**config.mk**
```make
export PLATFORM = ihp-sg13g2
export DESIGN_NAME = vram_arbiter_flat
export DESIGN_NICKNAME = d
export VERILOG_FILES = /design/src/rtl/vram_arb_pkg.sv /design/src/rtl/vram_arb_if.sv /design/src/rtl/vram_arb_cpu_fsm.sv /design/src/rtl/vram_arbiter.sv /design/src/flat_wrapper.sv
export SDC_FILE = /design/constraint.sdc
export NUM_CORES = 1
export LEC_CHECK = 0
export BUFFER_PORTS_ARGS = -buffer_cell sg13g2_buf_2
export CAP_MARGIN = 0
export CORE_ASPECT_RATIO = 1.25
export CORE_MARGIN = 30
export CORE_UTILIZATION = 53
export DETAILED_ROUTE_END_ITERATION = 6
export PLACE_DENSITY = 0.9
export SYNTH_ARGS = -nofsm -noshare
export SYNTH_HDL_FRONTEND = slang
export SYNTH_HIERARCHICAL = 1
export SYNTH_SLANG_ARGS = --single-unit
```
**constraint.sdc**
```tcl
create_clock -name clock -period 2 [get_ports clock]
set_input_delay 0 -clock clock [delete_from_list [all_inputs] [get_ports clock]]
set_output_delay 0 -clock clock [all_outputs]
set_load 0.02 [all_outputs]
```
**src/rtl/vram_arb_pkg.sv**
```systemverilog
// Shared widths, default geometry and CPU handshake state encoding for the VRAM arbiter.
package vram_arb_pkg;

  localparam int unsigned ADDR_W = 16;
  localparam int unsigned DATA_W = 16;
  localparam int unsigned ST_W   = 2;

  localparam logic [ADDR_W-1:0] VGA_REGION_DEF = 16'h2000;
  localparam logic [ADDR_W-1:0] FB_WORDS_DEF   = 16'd1200;

  // CPU handshake states
  typedef logic [ST_W-1:0] cpu_state_t;
  localparam cpu_state_t ST_IDLE    = 2'd0;
  localparam cpu_state_t ST_BUSY    = 2'd1;
  localparam cpu_state_t ST_ACK     = 2'd2;
  localparam cpu_state_t ST_RELEASE = 2'd3;

  // One cycle of traffic on the single-port RAM
  typedef struct packed {
    logic [ADDR_W-1:0] addr;
    logic [DATA_W-1:0] wdata;
    logic              wren;
  } mem_cmd_t;

endpackage

```
**src/rtl/vram_arb_if.sv**
```systemverilog
// Scanout, CPU and RAM signal bundle; slave is the arbiter's view, master the environment's.
interface vram_arb_if;
  import vram_arb_pkg::*;

  logic              vga_req;
  logic [ADDR_W-1:0] vga_addr;
  logic              vga_blank;
  logic [DATA_W-1:0] vga_q;

  logic              cpu_req;
  logic              cpu_we;
  logic [ADDR_W-1:0] cpu_addr;
  logic [DATA_W-1:0] cpu_wdata;
  logic              cpu_ack;
  logic [DATA_W-1:0] cpu_rdata;

  logic [ADDR_W-1:0] mem_addr;
  logic [DATA_W-1:0] mem_wdata;
  logic              mem_wren;
  logic [DATA_W-1:0] mem_q;

  modport slave (
    input  vga_req, vga_addr, vga_blank, cpu_req, cpu_we, cpu_addr, cpu_wdata, mem_q,
    output vga_q, cpu_ack, cpu_rdata, mem_addr, mem_wdata, mem_wren
  );

  modport master (
    output vga_req, vga_addr, vga_blank, cpu_req, cpu_we, cpu_addr, cpu_wdata, mem_q,
    input  vga_q, cpu_ack, cpu_rdata, mem_addr, mem_wdata, mem_wren
  );

endinterface

```
**src/rtl/vram_arb_cpu_fsm.sv**
```systemverilog
// CPU handshake: grant when the RAM is free, ack two cycles later, then wait for cpu_req to drop.
module vram_arb_cpu_fsm
  import vram_arb_pkg::*;
(
  input  logic              clock,
  input  logic              reset_n,
  input  logic              cpu_req,
  input  logic              cpu_we,
  input  logic              window,
  input  logic [DATA_W-1:0] mem_q,
  output logic              grant_c,
  output logic              cpu_ack,
  output logic [DATA_W-1:0] cpu_rdata
);

  cpu_state_t state;
  cpu_state_t state_nxt;
  logic       rd_pend;

  // State register
  always_ff @(posedge clock or negedge reset_n) begin
    if (!reset_n) state <= ST_IDLE;
    else          state <= state_nxt;
  end

  // Next state and same-cycle grant
  always_comb begin
    state_nxt = state;
    grant_c   = 1'b0;
    case (state)
      ST_IDLE: begin
        if (cpu_req && window) begin
          grant_c   = 1'b1;
          state_nxt = ST_BUSY;
        end
      end
      ST_BUSY:    state_nxt = ST_ACK;
      ST_ACK:     state_nxt = ST_RELEASE;
      ST_RELEASE: if (!cpu_req) state_nxt = ST_IDLE;
      default:    state_nxt = ST_IDLE;
    endcase
  end

  // Ack pulse and read-data capture; the RAM answers during BUSY
  always_ff @(posedge clock or negedge reset_n) begin
    if (!reset_n) begin
      rd_pend   <= 1'b0;
      cpu_ack   <= 1'b0;
      cpu_rdata <= '0;
    end else begin
      if (grant_c) rd_pend <= !cpu_we;
      cpu_ack <= (state == ST_BUSY);
      if ((state == ST_BUSY) && rd_pend) cpu_rdata <= mem_q;
    end
  end

endmodule

```
**src/rtl/vram_arbiter.sv**
```systemverilog
// Single-port VRAM arbiter: scanout reads win every cycle, the CPU gets the idle cycles.
// Build option: VRAM_ARB_BLANK_ONLY_EN restricts CPU grants to scanout blanking intervals.
module vram_arbiter
  import vram_arb_pkg::*;
#(
  parameter logic [ADDR_W-1:0] VGA_REGION = VGA_REGION_DEF,
  parameter logic [ADDR_W-1:0] FB_WORDS   = FB_WORDS_DEF
)
(
  input  logic       clock,
  input  logic       reset_n,
  vram_arb_if.slave  bus
);

  logic     window_c;
  logic     grant_c;
  logic     vga_pend;
  mem_cmd_t cmd_c;
  mem_cmd_t hold_q;

  // Framebuffer size is descriptive only: scanout offsets are never clamped to it
  logic unused_fb_words;
  assign unused_fb_words = ^FB_WORDS;

`ifdef VRAM_ARB_BLANK_ONLY_EN
  assign window_c = !bus.vga_req && bus.vga_blank;
`else
  logic unused_blank;
  assign unused_blank = bus.vga_blank;
  assign window_c     = !bus.vga_req;
`endif

  vram_arb_cpu_fsm u_cpu_fsm (
    .clock     (clock),
    .reset_n   (reset_n),
    .cpu_req   (bus.cpu_req),
    .cpu_we    (bus.cpu_we),
    .window    (window_c),
    .mem_q     (bus.mem_q),
    .grant_c   (grant_c),
    .cpu_ack   (bus.cpu_ack),
    .cpu_rdata (bus.cpu_rdata)
  );

  // RAM port mux: scanout, then granted CPU, else hold address/data with write off
  always_comb begin
    cmd_c      = hold_q;
    cmd_c.wren = 1'b0;
    if (!reset_n) begin
      cmd_c = '0;
    end else if (bus.vga_req) begin
      cmd_c.addr = ADDR_W'(VGA_REGION + bus.vga_addr);
    end else if (grant_c) begin
      cmd_c.addr  = bus.cpu_addr;
      cmd_c.wdata = bus.cpu_wdata;
      cmd_c.wren  = bus.cpu_we;
    end
  end

  assign bus.mem_addr  = cmd_c.addr;
  assign bus.mem_wdata = cmd_c.wdata;
  assign bus.mem_wren  = cmd_c.wren;

  // Remember the last address/data presented so idle cycles keep the RAM port steady
  always_ff @(posedge clock or negedge reset_n) begin
    if (!reset_n) hold_q <= '0;
    else          hold_q <= cmd_c;
  end

  // Scanout read pipeline: capture mem_q the cycle after the address went out
  always_ff @(posedge clock or negedge reset_n) begin
    if (!reset_n) begin
      vga_pend  <= 1'b0;
      bus.vga_q <= '0;
    end else begin
      vga_pend <= bus.vga_req;
      if (vga_pend) bus.vga_q <= bus.mem_q;
    end
  end

endmodule

```
**src/flat_wrapper.sv**
```systemverilog
// flat-port wrapper written by rule: the top's interface ports become plain ports
module vram_arbiter_flat import vram_arb_pkg::*;
#(
  parameter logic [ADDR_W-1:0] VGA_REGION = VGA_REGION_DEF,
  parameter logic [ADDR_W-1:0] FB_WORDS   = FB_WORDS_DEF
)
  (clock, reset_n, bus_vga_req, bus_vga_addr, bus_vga_blank, bus_cpu_req, bus_cpu_we, bus_cpu_addr, bus_cpu_wdata, bus_mem_q, bus_vga_q, bus_cpu_ack, bus_cpu_rdata, bus_mem_addr, bus_mem_wdata, bus_mem_wren);
  vram_arb_if bus_i ();
  input  logic clock;
  input  logic reset_n;
  input wire logic [$bits(bus_i.vga_req)-1:0] bus_vga_req;
  input wire logic [$bits(bus_i.vga_addr)-1:0] bus_vga_addr;
  input wire logic [$bits(bus_i.vga_blank)-1:0] bus_vga_blank;
  input wire logic [$bits(bus_i.cpu_req)-1:0] bus_cpu_req;
  input wire logic [$bits(bus_i.cpu_we)-1:0] bus_cpu_we;
  input wire logic [$bits(bus_i.cpu_addr)-1:0] bus_cpu_addr;
  input wire logic [$bits(bus_i.cpu_wdata)-1:0] bus_cpu_wdata;
  input wire logic [$bits(bus_i.mem_q)-1:0] bus_mem_q;
  output wire logic [$bits(bus_i.vga_q)-1:0] bus_vga_q;
  output wire logic [$bits(bus_i.cpu_ack)-1:0] bus_cpu_ack;
  output wire logic [$bits(bus_i.cpu_rdata)-1:0] bus_cpu_rdata;
  output wire logic [$bits(bus_i.mem_addr)-1:0] bus_mem_addr;
  output wire logic [$bits(bus_i.mem_wdata)-1:0] bus_mem_wdata;
  output wire logic [$bits(bus_i.mem_wren)-1:0] bus_mem_wren;
  assign bus_i.vga_req = bus_vga_req;
  assign bus_i.vga_addr = bus_vga_addr;
  assign bus_i.vga_blank = bus_vga_blank;
  assign bus_i.cpu_req = bus_cpu_req;
  assign bus_i.cpu_we = bus_cpu_we;
  assign bus_i.cpu_addr = bus_cpu_addr;
  assign bus_i.cpu_wdata = bus_cpu_wdata;
  assign bus_i.mem_q = bus_mem_q;
  assign bus_vga_q = bus_i.vga_q;
  assign bus_cpu_ack = bus_i.cpu_ack;
  assign bus_cpu_rdata = bus_i.cpu_rdata;
  assign bus_mem_addr = bus_i.mem_addr;
  assign bus_mem_wdata = bus_i.mem_wdata;
  assign bus_mem_wren = bus_i.mem_wren;
  vram_arbiter #(.VGA_REGION(VGA_REGION), .FB_WORDS(FB_WORDS)) u_core (.clock(clock), .reset_n(reset_n), .bus(bus_i));
endmodule
```
# --- Word level (Yosys, flattened, before mapping) ---
# Index checks and enable logic that the tools add are counted.
word_totals:
  register_bits: 69
  latch_bits: 0
  ram_bits: 0
  rom_bits: 0
  in_bits: 70
  out_inout_bits: 66
  word_cells: 29
  memories: 0
op_classes:
  addsub: 1
  multipliers: 0
  n_div: 0
  n_lt_le_gt_ge: 0
  eq_ne: 5
  n_shift: 0
  muxes: 9
  bitwise: 0
  reduce_logical: 6
ops:
  columns: ["cell", "n"]
  rows:
  - ["$mux W33", 2]
  - ["$mux W17", 1]
  - ["$add A14 B16 Y16 const A", 1]
  - ["$mux W16", 1]
  - ["$pmux W2 S4", 1]
  - ["$eq A2 B2 Y1 const B", 2]
  - ["$mux W2", 2]
  - ["$ne A2 B2 Y1 const B", 2]
  - ["$eq A2 B1 Y1 const B", 1]
  - ["$logic_and A1 B1 Y1", 2]
  - ["$logic_not A1 Y1", 2]
  - ["$logic_not A2 Y1", 1]
  - ["$mux W1", 2]
  - ["$reduce_and A2 Y1", 1]

# --- Depth between registers and ports, before layout ---
# Gate-level depths: netlist of the first run.
logic_depth:
  word_depth: 7
  ltp_mapped: 9
  mapped_depth_nobuf: 5

# --- Hierarchy ---
# Netlist of the first run, hierarchy kept.
modules_own_cells:
  columns: ["module", "n_inst", "cells_per_inst", "area_each_um2", "seq_area_each_um2"]
  rows:
  - ["vram_arbiter", 1, 163, 4095.1, 2400.5]
  - ["vram_arb_cpu_fsm", 1, 48, 1415.2, 979.8]

# --- Worst setup path before layout of the first run ---
# No wires, ideal clock.
synth_timing:
  path_type: "register to register"
  from: "reg u_core.u_cpu_fsm.state[1]"
  to: "reg u_core/hold_q[10] in the netlist's numbering"
  setup_ns: 0.137
  arrival_ns: 1.099
  required_ns: 1.863
  setup_slack_ns: 0.764
  stages_incl_launch_ff: 9
  n_path_buf: 3
  synth_period_minus_slack_ns: 1.236
  path_cell_list: "dfrbpq_1 -> nor2_1 -> and3_1 -> buf_16 -> nor2b_2 -> buf_8 -> buf_16 -> mux2_1 -> and2_1"
synth_between:
  elab_chain_len: 5
synth_rtl:
  columns: ["item", "line_no", "text"]
  rows:
  - ["start, declared", "vram_arb_cpu_fsm.sv:16", "cpu_state_t state;"]
  - ["start signal, assigned", "vram_arb_cpu_fsm.sv:23", "else state <= state_nxt;"]
  - ["$logic_not A2 Y1", "vram_arb_cpu_fsm.sv:30", "case (state)"]
  - ["$mux W1", "vram_arb_cpu_fsm.sv:30", null]
  - ["named net u_core.grant_c", "vram_arbiter.sv:16", "logic grant_c;"]
  - ["$mux W33", "vram_arbiter.sv:53", "end else if (grant_c) begin"]
  - ["$mux W17", "vram_arbiter.sv:51", "end else if (bus.vga_req) begin"]
  - ["$mux W33", "vram_arbiter.sv:49", "if (!reset_n) begin"]
  - ["named net bus_mem_wdata[9]", "flat_wrapper.sv:23", "output wire logic [$bits(bus_i.mem_wdata)-1:0] bus_mem_wdata;"]
  - ["end signal, assigned", "vram_arbiter.sv:67", "else hold_q <= cmd_c;"]
  - ["end, declared", "vram_arbiter.sv:19", "mem_cmd_t hold_q;"]
# The timed path passes the listed nets, and every way through them passes these cells.
# A chain may end at the register's enable or synchronous reset.

# --- Worst setup path in the final report of the first run ---
layout_timing:
  from: "reg u_core.u_cpu_fsm.state[1]"
  to: "out bus_mem_addr[13]"
layout_between:
  elab_chain_len: 5
layout_rtl:
  columns: ["item", "line_no", "text"]
  rows:
  - ["$logic_not A2 Y1", "vram_arb_cpu_fsm.sv:30", null]
  - ["$mux W1", "vram_arb_cpu_fsm.sv:30", null]
  - ["named net u_core.grant_c", "vram_arbiter.sv:16", null]
  - ["$mux W33", "vram_arbiter.sv:53", null]
  - ["$mux W16", "vram_arbiter.sv:51", null]
  - ["$mux W33", "vram_arbiter.sv:49", null]
  - ["end, declared", "flat_wrapper.sv:22", "output wire logic [$bits(bus_i.mem_addr)-1:0] bus_mem_addr;"]
# The timed path passes the listed nets, and every way through them passes these cells.

==> results.cfg, run 1 <==
[sta]
rsz0062_at_grt = no
fin_crit_sh = 0.935
hold_viol = 0
max_freq_mhz = 535
tightest_slew_ns = 0.252
maxSlewViolCount = 0
setup_viol_count_final = 0
fin_tns_setup_ns = 0
fin_crit_ns = 1.87
final.setup_skew_ns = 0.00474
drv_fanout = 1
slew_headroom = 0.900
setup_ws_ns = 0.130

[floorplanning]
coreArea_um2 = 10300
die_h_um = 174
placementRows = 30
dieArea_um2 = 26300
die_width_um = 151
tap_cells = 0
start_util = 0.536
io_pins = 136

[setup_path]
arrival_ns = 1.87
critPathKind = reg2out
cp_max_fo = 7
cp-start-kind = flip-flop
endpoint_kind = primary output
crit_required_ns = 2.00

[drt]
wl_um = 14300
drtIter0Drc = 109
drc = 0
routed_via_density = 5.36
drtPass1Iterations = 4
vias = 2364
wl_per_cell_um = 32.5
postRouteAntennaNets = 0

[min_path]
hold_path_class = in2reg

[clock_network]
root_buffer = buf_4
post-cts-setup-buffers = 0
numCtsBuffers = 17
clkSinkCount = 69
cts.clk_slew.worst_paths_ns = 0.03
cts_buffer_depth = 2
clkLatencyLatePin_ns = 0.33
cts_tree = done
h-tree-depth = 4

[placed_design]
port_buffers = 134
place_congestion = 0.566
dpl.hpwl_um = 10400
pre_cts_slack_ns = 0.605

[pwr]
power_leakage_nw = 221
powerDensity_nw_per_um2 = 510
worst_ir_drop_vdd_mv = 4.92

[synthesis]
yosys-top-cells-area = dfrbpq_1 61%, mux2_1 24%, and2_1 4.9%
syn_area_um2 = 5510
synth_flop_cell = dfrbpq_1
synth_top_area_share = 0.613
ys_seq_elements = 69
synthCells = 211
avgSynthCellArea_um2 = 26.1
syn_nets = 281
yosys_warnings = 5
ys_seq_area_frac = 0.613
synth_cell_types = 20
yosys.area.top_type = dfrbpq_1

[global_routing]
grtUsageTotal = 0.0742
grt_max_degree = 17
grt_pass1_vias = 2571
grt_overflow = 0
antenna_found_initial = 0
grt_pass1_wl_um = 20900

[layout]
final_util = 0.782
nets = 502
drive_gt1_frac = 0.367
syn_to_final_growth_pct = 45.9
antenna-diode-count = 0

[status]
status = finished with violations
violations = max-fanout violations

[run]
max-cap-violations = 0
sequential cells by signal, indices dropped and copies added (netlist names):
name                        flops
u_core/bus.vga_q               16
u_core/u_cpu_fsm/cpu_ack        1
u_core/hold_q                  32
u_core/u_cpu_fsm/rd_pend        1
u_core/u_cpu_fsm/state          2
u_core/u_cpu_fsm/cpu_rdata     16
u_core/vga_pend                 1
per-stage QoR:
step | hold slack (ns) | instances | area (µm²) | power (mW)
2_1_floorplan | 0.0322 | 211 | 5510 | 2.74
4_1_cts | 0.0155 | 441 | 8040 | 4.12
3_3_place_gp | 0.152 | 359 | 6710 | 3.02
3_5_place_dp | 0.150 | 359 | 6710 | 3.05
5_1_grt | 0.0270 | 441 | 8040 | 4.25
6_report | 0.0263 | 441 | 8040 | 4.10
cell usage after synthesis (2+ instances only):
library cell  number
dfrbpq_1          69
buf_1              4
mux2_1            73
a21oi_1            3
and2_1            30
nor2b_2            2
xor2_1             2
and3_1             2
mux2_2             6
nand2_1            3
buf_16             2
buf_2              3
o21ai_1            3
buf_8              2
nor2b_1            2
kinds of logic after synthesis:
group           synth area share
simple gates              0.0691
buf+inv                   0.0402
xor+xnor                 0.00527
flops                      0.613
compound gates           0.00988
mux                        0.262
cells in the final DEF, fill, tap and decap left out:
master / Yosys / layout
and3_1: 2 / 2
nor2b_2: 2 / 2
a21oi_1: 3 / 3
buf_2: 3 / 135
xor2_1: 2 / 2
mux2_2: 6 / 6
dfrbpq_1: 69 / 69
and2_1: 30 / 30
o21ai_1: 3 / 3
inv_2: 1 / 1
nand2_2: 1 / 1
dlygate4sd3_1: 0 / 54
mux2_1: 73 / 73
nor2b_1: 2 / 2
nand2_1: 3 / 3
buf_1: 4 / 25
buf_4: 1 / 1
nor2_1: 1 / 1
inv_1: 1 / 12
buf_8: 2 / 16
worst paths after layout:
| check | startpoint | endpoint | slack, ns | cells past startpoint |
|---|---|---|---|---|
| max reg2reg | u_core/u_cpu_fsm/state[1]$_DFFE_PN0P_ | u_core/hold_q[32]$_DFF_PN0_ | 0.42 | 7 |
| min reg2reg | u_core/u_cpu_fsm/state[0]$_DFFE_PN0P_ | u_core/u_cpu_fsm/state[1]$_DFFE_PN0P_ | 0.31 | 1 |
| max in group asynchronous | reset_n | u_core/bus.vga_q[13]$_DFFE_PN0P_ | 1.02 | 5 |
| max | u_core/u_cpu_fsm/state[1]$_DFFE_PN0P_ | bus_mem_addr[13] | 0.13 | 8 |
| min in group asynchronous | reset_n | u_core/hold_q[32]$_DFF_PN0_ | 0.24 | 2 |
| min | bus_vga_addr[14] | u_core/hold_q[31]$_DFF_PN0_ | 0.03 | 4 |
power by group:
group / internal, mW / total, mW / switching (mW)
Combinational: 0.444 / 0.809 / 0.365
Clock: 0.618 / 0.999 / 0.381
Sequential: 2.20 / 2.29 / 0.0905
Total: 3.26 / 4.10 / 0.836
worst max-delay path, cell delays in order, from the launching register on:
cell	delay, ns
dfrbpq_1	0.22
nor2_1	0.09
and3_1	0.25
buf_2	0.19
mux2_1	0.19
o21ai_1	0.07
dlygate4sd3_1	0.38
nor2b_1	0.04
buf_2	0.11
final cells by class:
class | count | area [µm²]
timing repair buffer | 214 | 2290
multi-input combinational | 128 | 1910
sequential | 69 | 3380
clock inverter | 11 | 59.9
clock buffer | 17 | 392
fill | 390 | 2250
inverter | 2 | 12.7
metal layers:
layer / share of wire / up-vias / track usage / wire length, µm
Metal5: 0 / - / 0 / 0
Metal4: 0.015 / 0 / 0.00154 / 208
Metal3: 0.40 / 28 / 0.107 / 5730
Metal2: 0.59 / 1094 / 0.200 / 8390
Metal1: - / 1242 / - / -
repair_timing:
item	CTS	global route
endpoints found under the hold margin	68	0
endpoints found under the setup margin	0	1
resized for setup	0	1
hold buffers	54	0
No activity file was read; power rests on OpenSTA's default activity.
==> inputs of run 2 (changes only) <==
--- a/config.mk
+++ b/config.mk
@@ -11,7 +11,9 @@
 export CORE_MARGIN = 30
 export CORE_UTILIZATION = 53
 export DETAILED_ROUTE_END_ITERATION = 6
+export HOLD_SLACK_MARGIN = 0.12
 export PLACE_DENSITY = 0.9
+export SKIP_LAST_GASP = 1
 export SYNTH_ARGS = -nofsm -noshare
 export SYNTH_HDL_FRONTEND = slang
 export SYNTH_HIERARCHICAL = 1
==> results.cfg, run 2 (synthesis results as in run 1) <==
[drt]
wl_per_cell_um = 33.1
wl_um = 15100
postRouteAntennaNets = 0
routed_via_density = 5.41
vias = 2468
drc = 0
drtPass1Iterations = 4
drtIter0Drc = 85

[layout]
final_cell_mix = 135 x buf_2, 73 x mux2_1, 69 x dlygate4sd3_1, 69 x dfrbpq_1, 30 x and2_1
antenna-diode-count = 0
regMostFlops = u_core/hold_q
nets = 517
drive_gt1_frac = 0.357
final_util = 0.805
largest_registers = u_core/hold_q x32, u_core/bus.vga_q x16, u_core/u_cpu_fsm/cpu_rdata x16
largest_reg_flops = 32
design_area_um2 = 8290
syn_to_final_growth_pct = 50.4
fin_cells = 456
final_common_cell = buf_2

[pwr]
powerDensity_nw_per_um2 = 500
p_total_mw = 4.14
worst_ir_drop_vdd_mv = 6.29
power_leakage_nw = 212

[global_routing]
grt_pass1_vias = 2660
grtUsageTotal = 0.0780
grt_pass1_wl_um = 22000
antenna_found_initial = 0
grt_overflow = 0
grt_max_degree = 17

[sta]
rsz0062_at_grt = no
fin_crit_ns = 1.83
setup_viol_count_final = 0
fin_tns_setup_ns = 0
whs_ns = 0.220
maxSlewViolCount = 0
tightest_slew_ns = 0.275
setup_ws_ns = 0.171
drv_fanout = 1
final.setup_skew_ns = 0.00496
slew_headroom = 0.891
max_freq_mhz = 547
hold_viol = 0
fin_crit_sh = 0.915

[placed_design]
port_buffers = 134
dpl.hpwl_um = 10400
place_congestion = 0.566
pre_cts_slack_ns = 0.605
placed_area_um2 = 6710
place_inst = 359

[setup_path]
cp-start-kind = flip-flop
endpoint_kind = primary output
arrival_ns = 1.83
crit_required_ns = 2.00
cp_max_fo = 7
critPathKind = reg2out

[status]
violations = max-fanout violations
status = finished with violations

[run]
max-cap-violations = 0

[floorplanning]
io_pins = 136
dieArea_um2 = 26300
tap_cells = 0
die_h_um = 174
start_util = 0.536
placementRows = 30
coreArea_um2 = 10300
die_width_um = 151

[clock_network]
cts_buffer_depth = 2
post-cts-setup-buffers = 0
clkLatencyLatePin_ns = 0.33
root_buffer = buf_4
clkSinkCount = 69
h-tree-depth = 4
cts_tree = done
numCtsBuffers = 17
cts.clk_slew.worst_paths_ns = 0.03

[min_path]
hold_path_class = in2reg
run 2: timing repair:
item / CTS / global route
hold buffers: 69 / 0
resized for setup: 0 / 2
endpoints found under the hold margin: 81 / 0
setup endpoints to repair: 0 / 1
run 2: worst max-delay path, stage by stage (launching register included):
cell and delay [ns]:
dfrbpq_1 0.21, nor2_1 0.09, and3_2 0.23, buf_2 0.17, mux2_1 0.18, o21ai_1 0.07, dlygate4sd3_1 0.38, nor2b_1 0.04
buf_2 0.11
run 2: power by group:
group | internal [mW] | switching (mW)
combinational | 0.470 | 0.373
sequential | 2.20 | 0.0904
clock | 0.619 | 0.385
run 2: worst paths after layout:
path | start | end | slack (ns) | cells after the start
max in group asynchronous | reset_n | u_core/bus.vga_q[13]$_DFFE_PN0P_ | 1.01 | 5
min in group asynchronous | reset_n | u_core/hold_q[32]$_DFF_PN0_ | 0.25 | 2
hold reg to reg | u_core/u_cpu_fsm/state[0]$_DFFE_PN0P_ | u_core/u_cpu_fsm/state[1]$_DFFE_PN0P_ | 0.31 | 1
setup / recovery | u_core/u_cpu_fsm/state[1]$_DFFE_PN0P_ | bus_mem_addr[13] | 0.17 | 8
hold / removal | bus_vga_req | u_core/vga_pend$_DFF_PN0_ | 0.22 | 2
setup reg to reg | u_core/u_cpu_fsm/state[1]$_DFFE_PN0P_ | u_core/hold_q[23]$_DFF_PN0_ | 0.35 | 7
run 2: area by class of cell:
cell class              count  area [µm²]
clock inverters            11        59.9
fillers                   369        2000
repair buffers            229        2530
multi-input cells         128        1910
clock buffers              17         392
inverters                   2        12.7
flip-flops and latches     69        3380
run 2: metal layers:
metal / GRT usage / vias up / wire, µm / part of all wire
Metal5: 0 / - / 0 / 0
Metal2: 0.213 / 1153 / 8930 / 0.59
Metal4: 0.00154 / 0 / 260 / 0.017
Metal3: 0.110 / 43 / 5900 / 0.39
Metal1: - / 1272 / - / -
